## config.mk

```make
export PLATFORM = asap7
export DESIGN_NAME = lc3b_branch_predictor_flat
export DESIGN_NICKNAME = d
export VERILOG_FILES = /design/src/rtl/lc3b_branch_predictor_if.sv /design/src/rtl/lc3b_branch_predictor.sv /design/src/flat_wrapper.sv
export SDC_FILE = /design/constraint.sdc
export NUM_CORES = 1
export LEC_CHECK = 0
export ABC_AREA = 0
export BUFFER_PORTS_ARGS = -buffer_cell BUFx4_ASAP7_75t_R
export CORE_MARGIN = 1.2
export CORE_UTILIZATION = 40
export CORNER = BC
export CTS_CLUSTER_SIZE = 8
export DETAILED_ROUTE_END_ITERATION = 16
export GPL_ROUTABILITY_DRIVEN = 0
export PLACE_DENSITY = 0.65
export SLEW_MARGIN = 25
export SYNTH_ARGS = -nofsm -noshare
export SYNTH_HDL_FRONTEND = slang
export SYNTH_SLANG_ARGS = --single-unit
```

## constraint.sdc

```tcl
# times in ps, capacitances in fF
create_clock -name clk -period 270 [get_ports clk]
set_clock_uncertainty 20 [all_clocks]
set_input_delay 13.5 -clock clk [delete_from_list [all_inputs] [get_ports clk]]
set_output_delay 13.5 -clock clk [all_outputs]
set_load 2 [all_outputs]
```

## src/rtl/lc3b_branch_predictor_if.sv

```systemverilog
// ID-query / WB-train bundle between the LC-3b pipeline and its branch predictor.
// The pipeline drives the master side and the predictor sits on the slave side.
interface lc3b_branch_predictor_if #(
  parameter int unsigned CNT_W = 16
);
  logic             iIdBranch;
  logic [15:0]      iIdPC;
  logic             oIdBranchPredicted;
  logic [15:0]      oIdPredTarget;
  logic             iWbBranch;
  logic [15:0]      iWbPC;
  logic             iWbTaken;
  logic [15:0]      iWbTarget;
  logic             iWbMispredict;
  logic [CNT_W-1:0] oPredCount;
  logic [CNT_W-1:0] oMispredCount;

  modport master (
    output iIdBranch, iIdPC, iWbBranch, iWbPC, iWbTaken, iWbTarget, iWbMispredict,
    input  oIdBranchPredicted, oIdPredTarget, oPredCount, oMispredCount
  );

  modport slave (
    input  iIdBranch, iIdPC, iWbBranch, iWbPC, iWbTaken, iWbTarget, iWbMispredict,
    output oIdBranchPredicted, oIdPredTarget, oPredCount, oMispredCount
  );
endinterface

```

## src/rtl/lc3b_branch_predictor.sv

```systemverilog
// LC-3b branch predictor: direct-mapped 2-bit PHT + tagged BTB, trained at WB.
// Optional gshare indexing of the PHT is enabled by defining LC3B_BP_GSHARE_EN.
module lc3b_branch_predictor #(
  parameter int unsigned IDX_BITS = 4,
  parameter int unsigned CNT_W    = 16
) (
  input logic                    clk,
  input logic                    rst_n,
  lc3b_branch_predictor_if.slave bp
);
  localparam int unsigned ENTRIES = 1 << IDX_BITS;
  localparam int unsigned TAG_W   = 15 - IDX_BITS;

  logic [1:0]       pht_q        [ENTRIES];
  logic             btb_valid_q  [ENTRIES];
  logic [TAG_W-1:0] btb_tag_q    [ENTRIES];
  logic [15:0]      btb_target_q [ENTRIES];
  logic [CNT_W-1:0] pred_cnt_q;
  logic [CNT_W-1:0] misp_cnt_q;

  logic [IDX_BITS-1:0] id_bidx;
  logic [IDX_BITS-1:0] id_pidx;
  logic [TAG_W-1:0]    id_tag;
  logic [IDX_BITS-1:0] wb_bidx;
  logic [IDX_BITS-1:0] wb_pidx;
  logic [TAG_W-1:0]    wb_tag;
  logic                id_hit;
  logic                id_pred;
  logic [1:0]          pht_next;

  assign id_bidx = bp.iIdPC[IDX_BITS:1];
  assign id_tag  = bp.iIdPC[15:IDX_BITS+1];
  assign wb_bidx = bp.iWbPC[IDX_BITS:1];
  assign wb_tag  = bp.iWbPC[15:IDX_BITS+1];

`ifdef LC3B_BP_GSHARE_EN
  logic [IDX_BITS-1:0] ghr_q;

  // Lookup and update both hash with the current (pre-shift) history.
  assign id_pidx = id_bidx ^ ghr_q;
  assign wb_pidx = wb_bidx ^ ghr_q;

  always_ff @(posedge clk) begin
    if (!rst_n) begin
      ghr_q <= '0;
    end else if (bp.iWbBranch) begin
      ghr_q <= {ghr_q[IDX_BITS-2:0], bp.iWbTaken};
    end
  end
`else
  assign id_pidx = id_bidx;
  assign wb_pidx = wb_bidx;
`endif

  // Zero-latency lookup; reads registered state, so a same-cycle update is not seen.
  always_comb begin
    id_hit  = btb_valid_q[id_bidx] && (btb_tag_q[id_bidx] == id_tag);
    id_pred = rst_n && bp.iIdBranch && id_hit && pht_q[id_pidx][1];
  end

  assign bp.oIdBranchPredicted = id_pred;
  assign bp.oIdPredTarget      = id_pred ? btb_target_q[id_bidx] : 16'h0000;
  assign bp.oPredCount         = rst_n ? pred_cnt_q : '0;
  assign bp.oMispredCount      = rst_n ? misp_cnt_q : '0;

  // Saturating 2-bit counter step for the retiring branch.
  always_comb begin
    pht_next = pht_q[wb_pidx];
    if (bp.iWbTaken) begin
      if (pht_q[wb_pidx] != 2'd3) pht_next = pht_q[wb_pidx] + 2'd1;
    end else begin
      if (pht_q[wb_pidx] != 2'd0) pht_next = pht_q[wb_pidx] - 2'd1;
    end
  end

  always_ff @(posedge clk) begin
    if (!rst_n) begin
      for (int i = 0; i < ENTRIES; i++) begin
        pht_q[i]       <= 2'd1;
        btb_valid_q[i] <= 1'b0;
      end
      pred_cnt_q <= '0;
      misp_cnt_q <= '0;
    end else if (bp.iWbBranch) begin
      pht_q[wb_pidx] <= pht_next;
      if (bp.iWbTaken) btb_valid_q[wb_bidx] <= 1'b1;
      if (pred_cnt_q != '1) pred_cnt_q <= pred_cnt_q + CNT_W'(1);
      if (bp.iWbMispredict && (misp_cnt_q != '1)) misp_cnt_q <= misp_cnt_q + CNT_W'(1);
    end
  end

  // BTB payload needs no reset: it is only observed behind a valid bit.
  always_ff @(posedge clk) begin
    if (rst_n && bp.iWbBranch && bp.iWbTaken) begin
      btb_tag_q[wb_bidx]    <= wb_tag;
      btb_target_q[wb_bidx] <= bp.iWbTarget;
    end
  end

  logic unused_pc_lsb;
  assign unused_pc_lsb = bp.iIdPC[0] ^ bp.iWbPC[0];
endmodule

```

## src/flat_wrapper.sv

```systemverilog
// flat-port wrapper written by rule: the top's interface ports become plain ports
module lc3b_branch_predictor_flat 
#(
  parameter int unsigned IDX_BITS = 4,
  parameter int unsigned CNT_W    = 16
)
  (clk, rst_n, bp_iIdBranch, bp_iIdPC, bp_iWbBranch, bp_iWbPC, bp_iWbTaken, bp_iWbTarget, bp_iWbMispredict, bp_oIdBranchPredicted, bp_oIdPredTarget, bp_oPredCount, bp_oMispredCount);
  lc3b_branch_predictor_if #(.CNT_W(CNT_W)) bp_i ();
  input logic clk;
  input logic rst_n;
  input wire logic [$bits(bp_i.iIdBranch)-1:0] bp_iIdBranch;
  input wire logic [$bits(bp_i.iIdPC)-1:0] bp_iIdPC;
  input wire logic [$bits(bp_i.iWbBranch)-1:0] bp_iWbBranch;
  input wire logic [$bits(bp_i.iWbPC)-1:0] bp_iWbPC;
  input wire logic [$bits(bp_i.iWbTaken)-1:0] bp_iWbTaken;
  input wire logic [$bits(bp_i.iWbTarget)-1:0] bp_iWbTarget;
  input wire logic [$bits(bp_i.iWbMispredict)-1:0] bp_iWbMispredict;
  output wire logic [$bits(bp_i.oIdBranchPredicted)-1:0] bp_oIdBranchPredicted;
  output wire logic [$bits(bp_i.oIdPredTarget)-1:0] bp_oIdPredTarget;
  output wire logic [$bits(bp_i.oPredCount)-1:0] bp_oPredCount;
  output wire logic [$bits(bp_i.oMispredCount)-1:0] bp_oMispredCount;
  assign bp_i.iIdBranch = bp_iIdBranch;
  assign bp_i.iIdPC = bp_iIdPC;
  assign bp_i.iWbBranch = bp_iWbBranch;
  assign bp_i.iWbPC = bp_iWbPC;
  assign bp_i.iWbTaken = bp_iWbTaken;
  assign bp_i.iWbTarget = bp_iWbTarget;
  assign bp_i.iWbMispredict = bp_iWbMispredict;
  assign bp_oIdBranchPredicted = bp_i.oIdBranchPredicted;
  assign bp_oIdPredTarget = bp_i.oIdPredTarget;
  assign bp_oPredCount = bp_i.oPredCount;
  assign bp_oMispredCount = bp_i.oMispredCount;
  lc3b_branch_predictor #(.IDX_BITS(IDX_BITS), .CNT_W(CNT_W)) u_core (.clk(clk), .rst_n(rst_n), .bp(bp_i));
endmodule
```

==> reports/results.ini, run 1 <==
[run_status]
status=finished with violations
violations=negative setup slack

[clock_tree]
cts_tree=done
cts-root-buf=BUFx8
h-tree-depth=3
cts_made_buffers=73
insertion_delay_ps=76
clock-sinks=512
cts.path.max_buffers=3
clk_pin_slew_worst_paths_ps=8

[route]
drt_iter0_markers=655
num_vias=25700
routed_wirelength_mm=8.16
final_antenna_net_count=0
drc=0
firstDrtPassIters=4
drt-vias-per-instance=7.30
routedWlPerCell_um=2.32

[setup_path]
required_ps=237
worstPathMaxFanout=5
worstPathArrival_ps=323
end_kind=output pin
startpoint_type=register
path_class=register to output pin

[sta]
fmaxAchievable_mhz=2810
rsz0062_at_grt=yes
holdWs_ps=6.16
post-route-period-util=1.32
setup_violations=17
slew_violations=0
slew_headroom=0.578
fin_setup_tns_ps=-1429
min_period_ps=356
finalHoldViolCount=0
setup_ws_ps=-86.1
worst_pin_slew_ps=135

[synthesis]
syn-num-nets=2923
synthTopCellsByArea=DFFHQNx1 42%, AO21x1 12%, NOR2x1 11%
synth_cell_types=34
synth_warnings=1
synth_flop_cell=DFFHQNx1
synth-seq-area-share=0.425
synthCells=2869
post-synth-top-area-cell=DFFHQNx1
netlist_area_um2=352
synth.avg_cell_area_um2=0.123
synth-seq-cells=512
ys_async_sr_fraction=0
yosysTopAreaCellShare=0.425

[layout]
fin_area_um2=414
antenna_cells=0
nFillCells=4171
nNetsFinal=3294
drive_gt1_frac=0.300
postLayoutCoreUtil=0.476
area_growth_pct=17.8

[global_route]
grt_pass1_vias=23400
grt_max_degree=88
grt_pass1_wl_mm=12.4
track_usage=0.0927
grt_overflow=0

[floorplan]
die_h_um=32.0
rows=109
initial_core_util=0.404
pin_count=103
core_um2=871
dieArea_mm2=0.00103
die_w_um=32.0

[placed_design]
portBuffers=100
dpl-instance-area_um2=375
dpl.hpwl_mm=5.33

[power]
p_per_area_mw_per_mm2=23400
p_total_w=0.00969
leakagePower_nw=271
vdd_drop_max_mv=7.36

[run]
maxCapViolCount=0

[min_path]
min_path_type=input pin to register

## flip-flops by register name (all words and copies together), names as in the netlist
name and flops:
u_core.btb_target_q 256, u_core.btb_tag_q 176, u_core.pht_q 32, u_core.btb_valid_q 16, u_core.misp_cnt_q 16, u_core.pred_cnt_q 16
## cells in the final DEF (no fill, tap or decap), drive strengths merged
| master | n |
|---|---|
| NOR2 | 437 |
| XOR2 | 2 |
| INV | 294 |
| AND3 | 113 |
| NOR3 | 2 |
| AND5 | 2 |
| OA21 | 8 |
| AOI22 | 1 |
| AND2 | 63 |
| NAND3 | 1 |
| OR3 | 122 |
| XNOR2 | 23 |
| NAND2 | 251 |
| AO32 | 4 |
| OA211 | 223 |
| MAJ | 2 |
| OR4 | 13 |
| DFFHQN | 512 |
| BUF | 610 |
| OR5 | 5 |
| OAI21 | 24 |
| AO33 | 5 |
| AND4 | 7 |
| AOI21 | 21 |
| AOI211 | 1 |
| CKINVDC | 2 |
| OR2 | 12 |
| AO21 | 485 |
## report_power, final
| group | switching (W) | internal [W] |
|---|---|---|
| clock | 0.00132 | 0.00237 |
| combinational | 0.000740 | 0.00116 |
| sequential | 0.000393 | 0.00371 |
## final cells by class
cell class | instances | area (µm²) | share of cell area
repair buffers | 536 | 48.9 | 0.118
multi-input cells | 1827 | 172 | 0.414
flip-flops and latches | 512 | 149 | 0.360
clock inverters | 6 | 1.40 | 0.00338
inverters | 290 | 12.7 | 0.0307
clock buffers | 74 | 22.4 | 0.0541
well taps | 273 | 7.96 | 0.0192
## synth_stat cells, types with 2 or more instances
cell type  number
DFFHQNx1      512
AO21x1        485
NOR2x1        437
INVx1         288
NAND2x1       251
OA211x2       223
BUFx2         220
OR3x1         122
AND3x1        113
AND2x2         63
OAI21x1        24
XNOR2x2        23
AOI21x1        21
OR4x1          13
OR2x2          12
BUFx3           8
OA21x2          8
AND4x1          7
BUFx6f          7
AO33x2          5
OR5x1           5
AO32x1          4
BUFx4f          4
MAJx2           2
NOR3x1          2
XOR2x2          2
## logic make-up (layout without fill, tap and decap cells)
logic type	after synthesis	after routing	synth area share
XOR/XNOR	25	25	0.0114
AND/OR/NAND/NOR	1028	1028	0.258
AO/OA/AOI/OAI	772	772	0.216
flip-flops	512	512	0.425
adder cells (fa/ha/maj)	2	2	0.000746
buffers and inverters	530	906	0.0888
## timing repair
action | in CTS | in global routing
cloned | 1 | 2
hold buffers | 175 | 0
pin swaps | 21 | 29
hold endpoints to repair | 512 | 0
setup buffers | 6 | 5
resized for setup | 38 | 4
setup endpoints to repair | 17 | 18
## critical path, stage by stage (launching register included)
cell,delay (ps)
DFFHQNx1,40
NAND2x1,7
OA211x2,27
OA21x2,17
AO21x1,16
XOR2x2,24
AOI211x1,17
AND5x2,31
BUFx6f,18
OA211x2,32
BUFx6f,14
## worst paths after layout
path | startpoint | cells past startpoint | slack, ps | end
setup / recovery | u_core.btb_tag_q[13][7] | 10 | -86 | bp_oIdPredTarget[8]
hold / removal | bp_iWbTarget[15] | 6 | 6 | u_core.btb_target_q[5][15]
setup reg to reg | u_core.misp_cnt_q[4] | 8 | 8 | u_core.misp_cnt_q[14]
hold reg to reg | u_core.btb_valid_q[10] | 2 | 25 | u_core.btb_valid_q[10]
## metal layers
| layer | GRT usage | wire length, µm | vias up | share of wire |
|---|---|---|---|---|
| M5 | 0.0154 | 154 | 0 | 0.019 |
| M1 | - | - | 10100 | - |
| M2 | 0.228 | 3280 | 13900 | 0.40 |
| M6 | 0 | 0 | 0 | 0 |
| M3 | 0.187 | 3900 | 1422 | 0.48 |
| M4 | 0.0205 | 823 | 173 | 0.10 |
| M7 | 0 | 0 | - | 0 |
## through the flow
| stage | setup slack (ps) | instances |
|---|---|---|
| 3_3_place_gp | -40.9 | 3249 |
| 4_1_cts | -93.3 | 3511 |
| 2_1_floorplan | -3.05 | 2869 |
| 3_5_place_dp | -48.2 | 3249 |
| 5_1_grt | -97.7 | 3518 |
| 6_report | -86.1 | 3518 |
Power figures use the tool's default switching activity.
==> run 2, diff against run 1 <==
--- a/config.mk
+++ b/config.mk
@@ -14,6 +14,7 @@
 export DETAILED_ROUTE_END_ITERATION = 16
 export GPL_ROUTABILITY_DRIVEN = 0
 export PLACE_DENSITY = 0.65
+export SETUP_SLACK_MARGIN = 2.0
 export SLEW_MARGIN = 25
 export SYNTH_ARGS = -nofsm -noshare
 export SYNTH_HDL_FRONTEND = slang
==> run 2 against run 1 <==
Against the previous run: the run still ends with negative setup slack unresolved; register-to-register slack improved by 2 ps; cell count is 0.14% higher; via count up 0.67%; first-iteration DRC count shrank 13%; highest routed layer unchanged.
==> reports/results.ini, run 2 (synthesis results as in run 1) <==
[setup_path]
startpoint_type=register  ; unchanged
ff2ff_path_depth=8  ; unchanged
end_kind=output pin  ; unchanged
required_ps=237  ; about the same
worstPathArrival_ps=327  ; was 323 ps
reg2reg_from=u_core.misp_cnt_q[4]  ; unchanged
worstPathMaxFanout=9  ; was 5
regToRegEndpoint=u_core.misp_cnt_q[14]  ; unchanged
r2r_slack_ps=10  ; was 8 ps
path_class=register to output pin  ; unchanged

[route]
final_antenna_net_count=0  ; unchanged
routed_wirelength_mm=8.39  ; was 8.16 mm
num_vias=25800  ; was 25700
drt_iter0_markers=573  ; was 655
wl_m4_um=777  ; was 823 µm
routedWlPerCell_um=2.38  ; was 2.32 µm
wl_m3_mm=3.95  ; was 3.90 mm
m2_length_mm=3.49  ; was 3.28 mm
firstDrtPassIters=4  ; unchanged
drt-vias-per-instance=7.34  ; was 7.30
drc=0  ; unchanged

[min_path]
holdPathEnd=u_core.btb_target_q[10][5]  ; was u_core.btb_target_q[5][15]
min_path_type=input pin to register  ; unchanged
hp-start=bp_iWbTarget[5]  ; was bp_iWbTarget[15]
min_path_cells=6  ; unchanged

[sta]
slew_headroom=0.526  ; was 0.578
rsz0062_at_grt=yes  ; unchanged
fmaxAchievable_mhz=2780  ; was 2810 MHz
setup_ws_ps=-90.1  ; was -86.1 ps
slew_violations=0  ; unchanged
holdWs_ps=5.36  ; was 6.16 ps
post-route-period-util=1.33  ; was 1.32
min_period_ps=360  ; was 356 ps
worst_pin_slew_ps=152  ; was 135 ps
finalHoldViolCount=0  ; unchanged
fin_setup_tns_ps=-1492  ; was -1429 ps
setup_violations=17  ; unchanged

[floorplan]
die_h_um=32.0  ; unchanged
rows=109  ; unchanged
die_w_um=32.0  ; unchanged
core_um2=871  ; unchanged
initial_core_util=0.404  ; unchanged
dieArea_mm2=0.00103  ; unchanged
pin_count=103  ; unchanged

[placed_design]
dp_slack_ps=-45.6  ; was -48.2 ps
dp_cells=3251  ; was 3249
dpl.hpwl_mm=5.45  ; was 5.33 mm
portBuffers=100  ; unchanged
dpl-instance-area_um2=376  ; was 375 µm²

[clock_tree]
insertion_delay_ps=78  ; was 76 ps
cts_made_buffers=73  ; unchanged
clock-sinks=512  ; unchanged
cts_tree=done  ; unchanged
cts.path.max_buffers=3  ; unchanged
cts-root-buf=BUFx8  ; unchanged
h-tree-depth=3  ; unchanged
clk_pin_slew_worst_paths_ps=8  ; about the same

[layout]
final_common_cell=DFFHQNx1  ; unchanged
area_growth_pct=18.3  ; was 17.8%
reg_top3=u_core.btb_target_q: 256 flops, u_core.btb_tag_q: 176 flops, u_core.pht_q: 32 flops  ; unchanged
seq_area_um2=149  ; unchanged
fin_area_um2=416  ; was 414 µm²
regMostFlops=u_core.btb_target_q  ; unchanged
stdcell_count=3523  ; was 3518
multi_input_area_um2=172  ; about the same
largest_reg_flops=256  ; unchanged
antenna_cells=0  ; unchanged
nFillCells=4204  ; was 4171
drive_gt1_frac=0.302  ; was 0.300
layout_common_cells=512 x DFFHQNx1, 485 x AO21x1, 437 x NOR2x1  ; unchanged
nNetsFinal=3299  ; was 3294

[power]
leakagePower_nw=272  ; was 271 nW
vdd_drop_max_mv=7.78  ; was 7.36 mV
p_per_area_mw_per_mm2=23400  ; about the same

[run_status]
violations=negative setup slack  ; unchanged
status=finished with violations  ; unchanged

[global_route]
grt_pass1_vias=23700  ; was 23400
grt_pass1_wl_mm=12.7  ; was 12.4 mm
grt_max_degree=62  ; was 88
grt_overflow=0  ; unchanged
track_usage=0.0956  ; was 0.0927

[run]
maxCapViolCount=0  ; unchanged

[run 2: worst max-delay path, cell delays in order (launching register included)]
cell,delay (ps)
DFFHQNx1,40
NAND2x1,9
OA211x2,27
OA21x2,17
AO21x1,17
XOR2x2,25
AOI211x1,18
AND5x2,26
BUFx6f,16
OA211x2,33
BUFx6f,14
[run 2: final cells by class]
cell class                      instances  area share
Timing Repair Buffer                  539       0.118
Tap cell                              273      0.0191
Clock buffer                           73      0.0531
Sequential cell                       512       0.359
Inverter                              290      0.0306
Multi-Input combinational cell       1829       0.413
Clock inverter                          7     0.00694
[run 2: how the worst max path moves through the flow]
stage	depth (start not counted)	startpoint	endpoint	slack, ps
floorplan	8	u_core.misp_cnt_q[3]	u_core.misp_cnt_q[14]	-3
global placement	12	bp_iIdPC[2]	bp_oIdPredTarget[8]	-41
detailed placement	11	bp_iIdPC[3]	bp_oIdPredTarget[11]	-46
CTS	9	u_core.btb_tag_q[6][10]	bp_oIdPredTarget[11]	-94
global route	9	u_core.btb_tag_q[7][10]	bp_oIdPredTarget[2]	-99
finish	10	u_core.btb_tag_q[13][7]	bp_oIdPredTarget[11]	-90
[run 2: per-layer routing]
layer / track usage / vias up / part of all wire
M1: - / 10200 / -
M2: 0.237 / 14100 / 0.42
M3: 0.190 / 1386 / 0.47
M4: 0.0193 / 153 / 0.093
M5: 0.0190 / 0 / 0.021
M6: 0 / 0 / 0
M7: 0 / - / 0
[run 2: repair_timing]
item / 4_1_cts / 5_1_grt
pin swaps: 21 / 17
gates resized for setup: 28 / 10
cloned: 2 / 1
setup buffers: 1 / 4
setup endpoints to repair: 17 / 17
hold buffers: 184 / 0
endpoints found under the hold margin: 511 / 0
[run 2: through the flow]
step / total power [W] / utilization
6_report: 0.00975 / 0.478
5_1_grt: 0.00999 / 0.478
4_1_cts: 0.00976 / 0.477
3_5_place_dp: 0.00595 / 0.431
3_3_place_gp: 0.00593 / 0.431
2_1_floorplan: 0.00559 / -
[run 2: where the power goes]
group	switching [W]	total, W	internal, W
Sequential	0.000397	0.00411	0.00371
Clock	0.00136	0.00373	0.00237
Combinational	0.000749	0.00191	0.00116
Total	0.00251	0.00975	0.00724
==> run 3, diff against run 2 <==
--- a/config.mk
+++ b/config.mk
@@ -13,7 +13,7 @@
 export CTS_CLUSTER_SIZE = 8
 export DETAILED_ROUTE_END_ITERATION = 16
 export GPL_ROUTABILITY_DRIVEN = 0
-export PLACE_DENSITY = 0.65
+export PLACE_DENSITY = 0.63
 export SETUP_SLACK_MARGIN = 2.0
 export SLEW_MARGIN = 25
 export SYNTH_ARGS = -nofsm -noshare
==> run 3 against run 2 <==
Against the previous run: the run still ends with negative setup slack unresolved; global-route usage down 0.055 points; core utilization up 0.099 points; cell count did not move; combinational power is essentially flat; sequential share of layout area is 0.074 points lower; fmax decreased by 1.3%; sequential power barely moved; largest cell class unchanged.
==> reports/results.ini, run 3 (synthesis results as in run 1) <==
[setup_path]
required_ps=237  ; about the same
r2r_slack_ps=10  ; about the same
path_class=register to output pin  ; unchanged
startpoint_type=register  ; unchanged
reg2reg_from=u_core.pred_cnt_q[5]  ; was u_core.misp_cnt_q[4]
ff2ff_path_depth=8  ; unchanged
worstPathArrival_ps=331  ; was 327 ps
regToRegEndpoint=u_core.pred_cnt_q[7]  ; was u_core.misp_cnt_q[14]
worstPathMaxFanout=5  ; was 9
end_kind=output pin  ; unchanged

[clock_tree]
h-tree-depth=3  ; unchanged
cts-root-buf=BUFx8  ; unchanged
clk_pin_slew_worst_paths_ps=8  ; about the same
cts_made_buffers=73  ; unchanged
clock-sinks=512  ; unchanged
insertion_delay_ps=78  ; about the same
cts.path.max_buffers=3  ; unchanged
cts_tree=done  ; unchanged

[power]
combPwrFrac=0.197  ; was 0.196
switching_share=0.256  ; was 0.257
leakagePower_nw=273  ; was 272 nW
p_int_w=0.00725  ; was 0.00724 W
pwr-share-seq=0.420  ; was 0.421
power_frac_clock=0.383  ; about the same
vdd_drop_max_mv=7.73  ; was 7.78 mV
p_per_area_mw_per_mm2=23400  ; about the same
p_switching_w=0.00250  ; was 0.00251 W

[route]
routed_wirelength_mm=8.34  ; was 8.39 mm
num_vias=26000  ; was 25800
drt-vias-per-instance=7.37  ; was 7.34
routedWlPerCell_um=2.37  ; was 2.38 µm
firstDrtPassIters=5  ; was 4
drt_iter0_markers=706  ; was 573
drc=0  ; unchanged
final_antenna_net_count=0  ; unchanged

[placed_design]
dp_slack_ps=-48.7  ; was -45.6 ps
dpl.hpwl_mm=5.30  ; was 5.45 mm
portBuffers=100  ; unchanged
dpl-instance-area_um2=376  ; about the same

[min_path]
min_path_cells=6  ; unchanged
min_path_type=input pin to register  ; unchanged
holdPathEnd=u_core.btb_target_q[11][7]  ; was u_core.btb_target_q[10][5]
hp-start=bp_iWbTarget[7]  ; was bp_iWbTarget[5]

[layout]
nNetsFinal=3299  ; unchanged
largest_reg_flops=256  ; unchanged
nFillCells=4152  ; was 4204
area_growth_pct=18.5  ; was 18.3%
final_common_cell=DFFHQNx1  ; unchanged
layout_common_cells=512 x DFFHQNx1, 485 x AO21x1, 437 x NOR2x1  ; unchanged
drive_gt1_frac=0.301  ; was 0.302
fin_area_um2=417  ; was 416 µm²
seq_area_um2=149  ; unchanged
reg_top3=u_core.btb_target_q: 256 flops, u_core.btb_tag_q: 176 flops, u_core.pht_q: 32 flops  ; unchanged
antenna_cells=0  ; unchanged
multi_input_area_um2=172  ; about the same
regMostFlops=u_core.btb_target_q  ; unchanged

[floorplan]
rows=109  ; unchanged
die_h_um=32.0  ; unchanged
die_w_um=32.0  ; unchanged
core_um2=871  ; unchanged
dieArea_mm2=0.00103  ; unchanged
pin_count=103  ; unchanged
initial_core_util=0.404  ; unchanged

[sta]
fmaxAchievable_mhz=2740  ; was 2780 MHz
worst_pin_slew_ps=150  ; was 152 ps
setup_ws_ps=-94.8  ; was -90.1 ps
rsz0062_at_grt=yes  ; unchanged
holdWs_ps=7.15  ; was 5.36 ps
finalHoldViolCount=0  ; unchanged
slew_headroom=0.532  ; was 0.526
slew_violations=0  ; unchanged
min_period_ps=365  ; was 360 ps
post-route-period-util=1.35  ; was 1.33
setup_violations=17  ; unchanged

[run_status]
status=finished with violations  ; unchanged
violations=negative setup slack  ; unchanged

[run]
maxCapViolCount=0  ; unchanged

[global_route]
grt_overflow=0  ; unchanged
grt_max_degree=79  ; was 62
grt_pass1_vias=23400  ; was 23700
grt_pass1_wl_mm=12.6  ; was 12.7 mm
track_usage=0.0951  ; was 0.0956

run 3: worst max-delay path: stages (launching register included):
cell	delay, ps
DFFHQNx1	42
NAND2x1	8
OA211x2	27
OR3x1	21
AND3x1	15
OR3x1	20
OA211x2	38
AND5x2	27
OA211x2	36
BUFx6f	14
run 3: worst max path at each step:
stage,startpoint,end,slack (ps),cells past startpoint
floorplan,u_core.misp_cnt_q[3],u_core.misp_cnt_q[14],-3,8
detailed placement,bp_iIdPC[2],bp_oIdPredTarget[9],-49,12
global placement,bp_iIdPC[3],bp_oIdPredTarget[9],-45,11
global route,u_core.btb_tag_q[3][10],bp_oIdPredTarget[13],-105,9
finish,u_core.btb_tag_q[3][10],bp_oIdPredTarget[9],-95,9
CTS,u_core.btb_tag_q[6][10],bp_oIdPredTarget[9],-100,9
run 3: what timing repair did:
action | CTS | global route
gates cloned | 1 | 1
hold endpoints to repair | 512 | 0
pin swaps | 9 | 5
gates resized for setup | 35 | 2
hold buffers | 192 | 0
setup buffers | 1 | 1
setup endpoints to repair | 17 | 17
run 3: metrics by stage:
stage                     TNS, ps  instances  total power (W)  utilization
after floorplan             -3.05       2869          0.00559            -
after global placement       -745       3247          0.00594        0.432
after detailed placement     -807       3247          0.00596        0.432
after CTS                   -1589       3521          0.00977        0.478
after global routing        -1721       3523           0.0100        0.479
final                       -1552       3523          0.00975        0.479
run 3: layer usage:
metal,wire length (µm),track usage,up-vias
M1,-,-,10200
M3,3960,0.189,1394
M6,0,0,0
M2,3430,0.235,14200
M7,0,0,-
M4,784,0.0219,170
M5,165,0.0163,0
run 3: area by class of cell:
| cell class | instances | share of cell area |
|---|---|---|
| Timing Repair Buffer | 539 | 0.120 |
| Clock inverter | 7 | 0.00651 |
| Tap cell | 273 | 0.0191 |
| Sequential cell | 512 | 0.358 |
| Clock buffer | 73 | 0.0530 |
| Multi-Input combinational cell | 1829 | 0.413 |
| Inverter | 290 | 0.0305 |
run 3: power groups by stage:
| stage | Clock (W) | Combinational (W) | Sequential (W) |
|---|---|---|---|
| 2_1_floorplan | 0 | 0.00145 | 0.00414 |
| 3_3_place_gp | 0 | 0.00179 | 0.00415 |
| 3_5_place_dp | 0 | 0.00181 | 0.00416 |
| 4_1_cts | 0.00376 | 0.00191 | 0.00410 |
| 5_1_grt | 0.00387 | 0.00201 | 0.00412 |
| 6_report | 0.00373 | 0.00192 | 0.00410 |
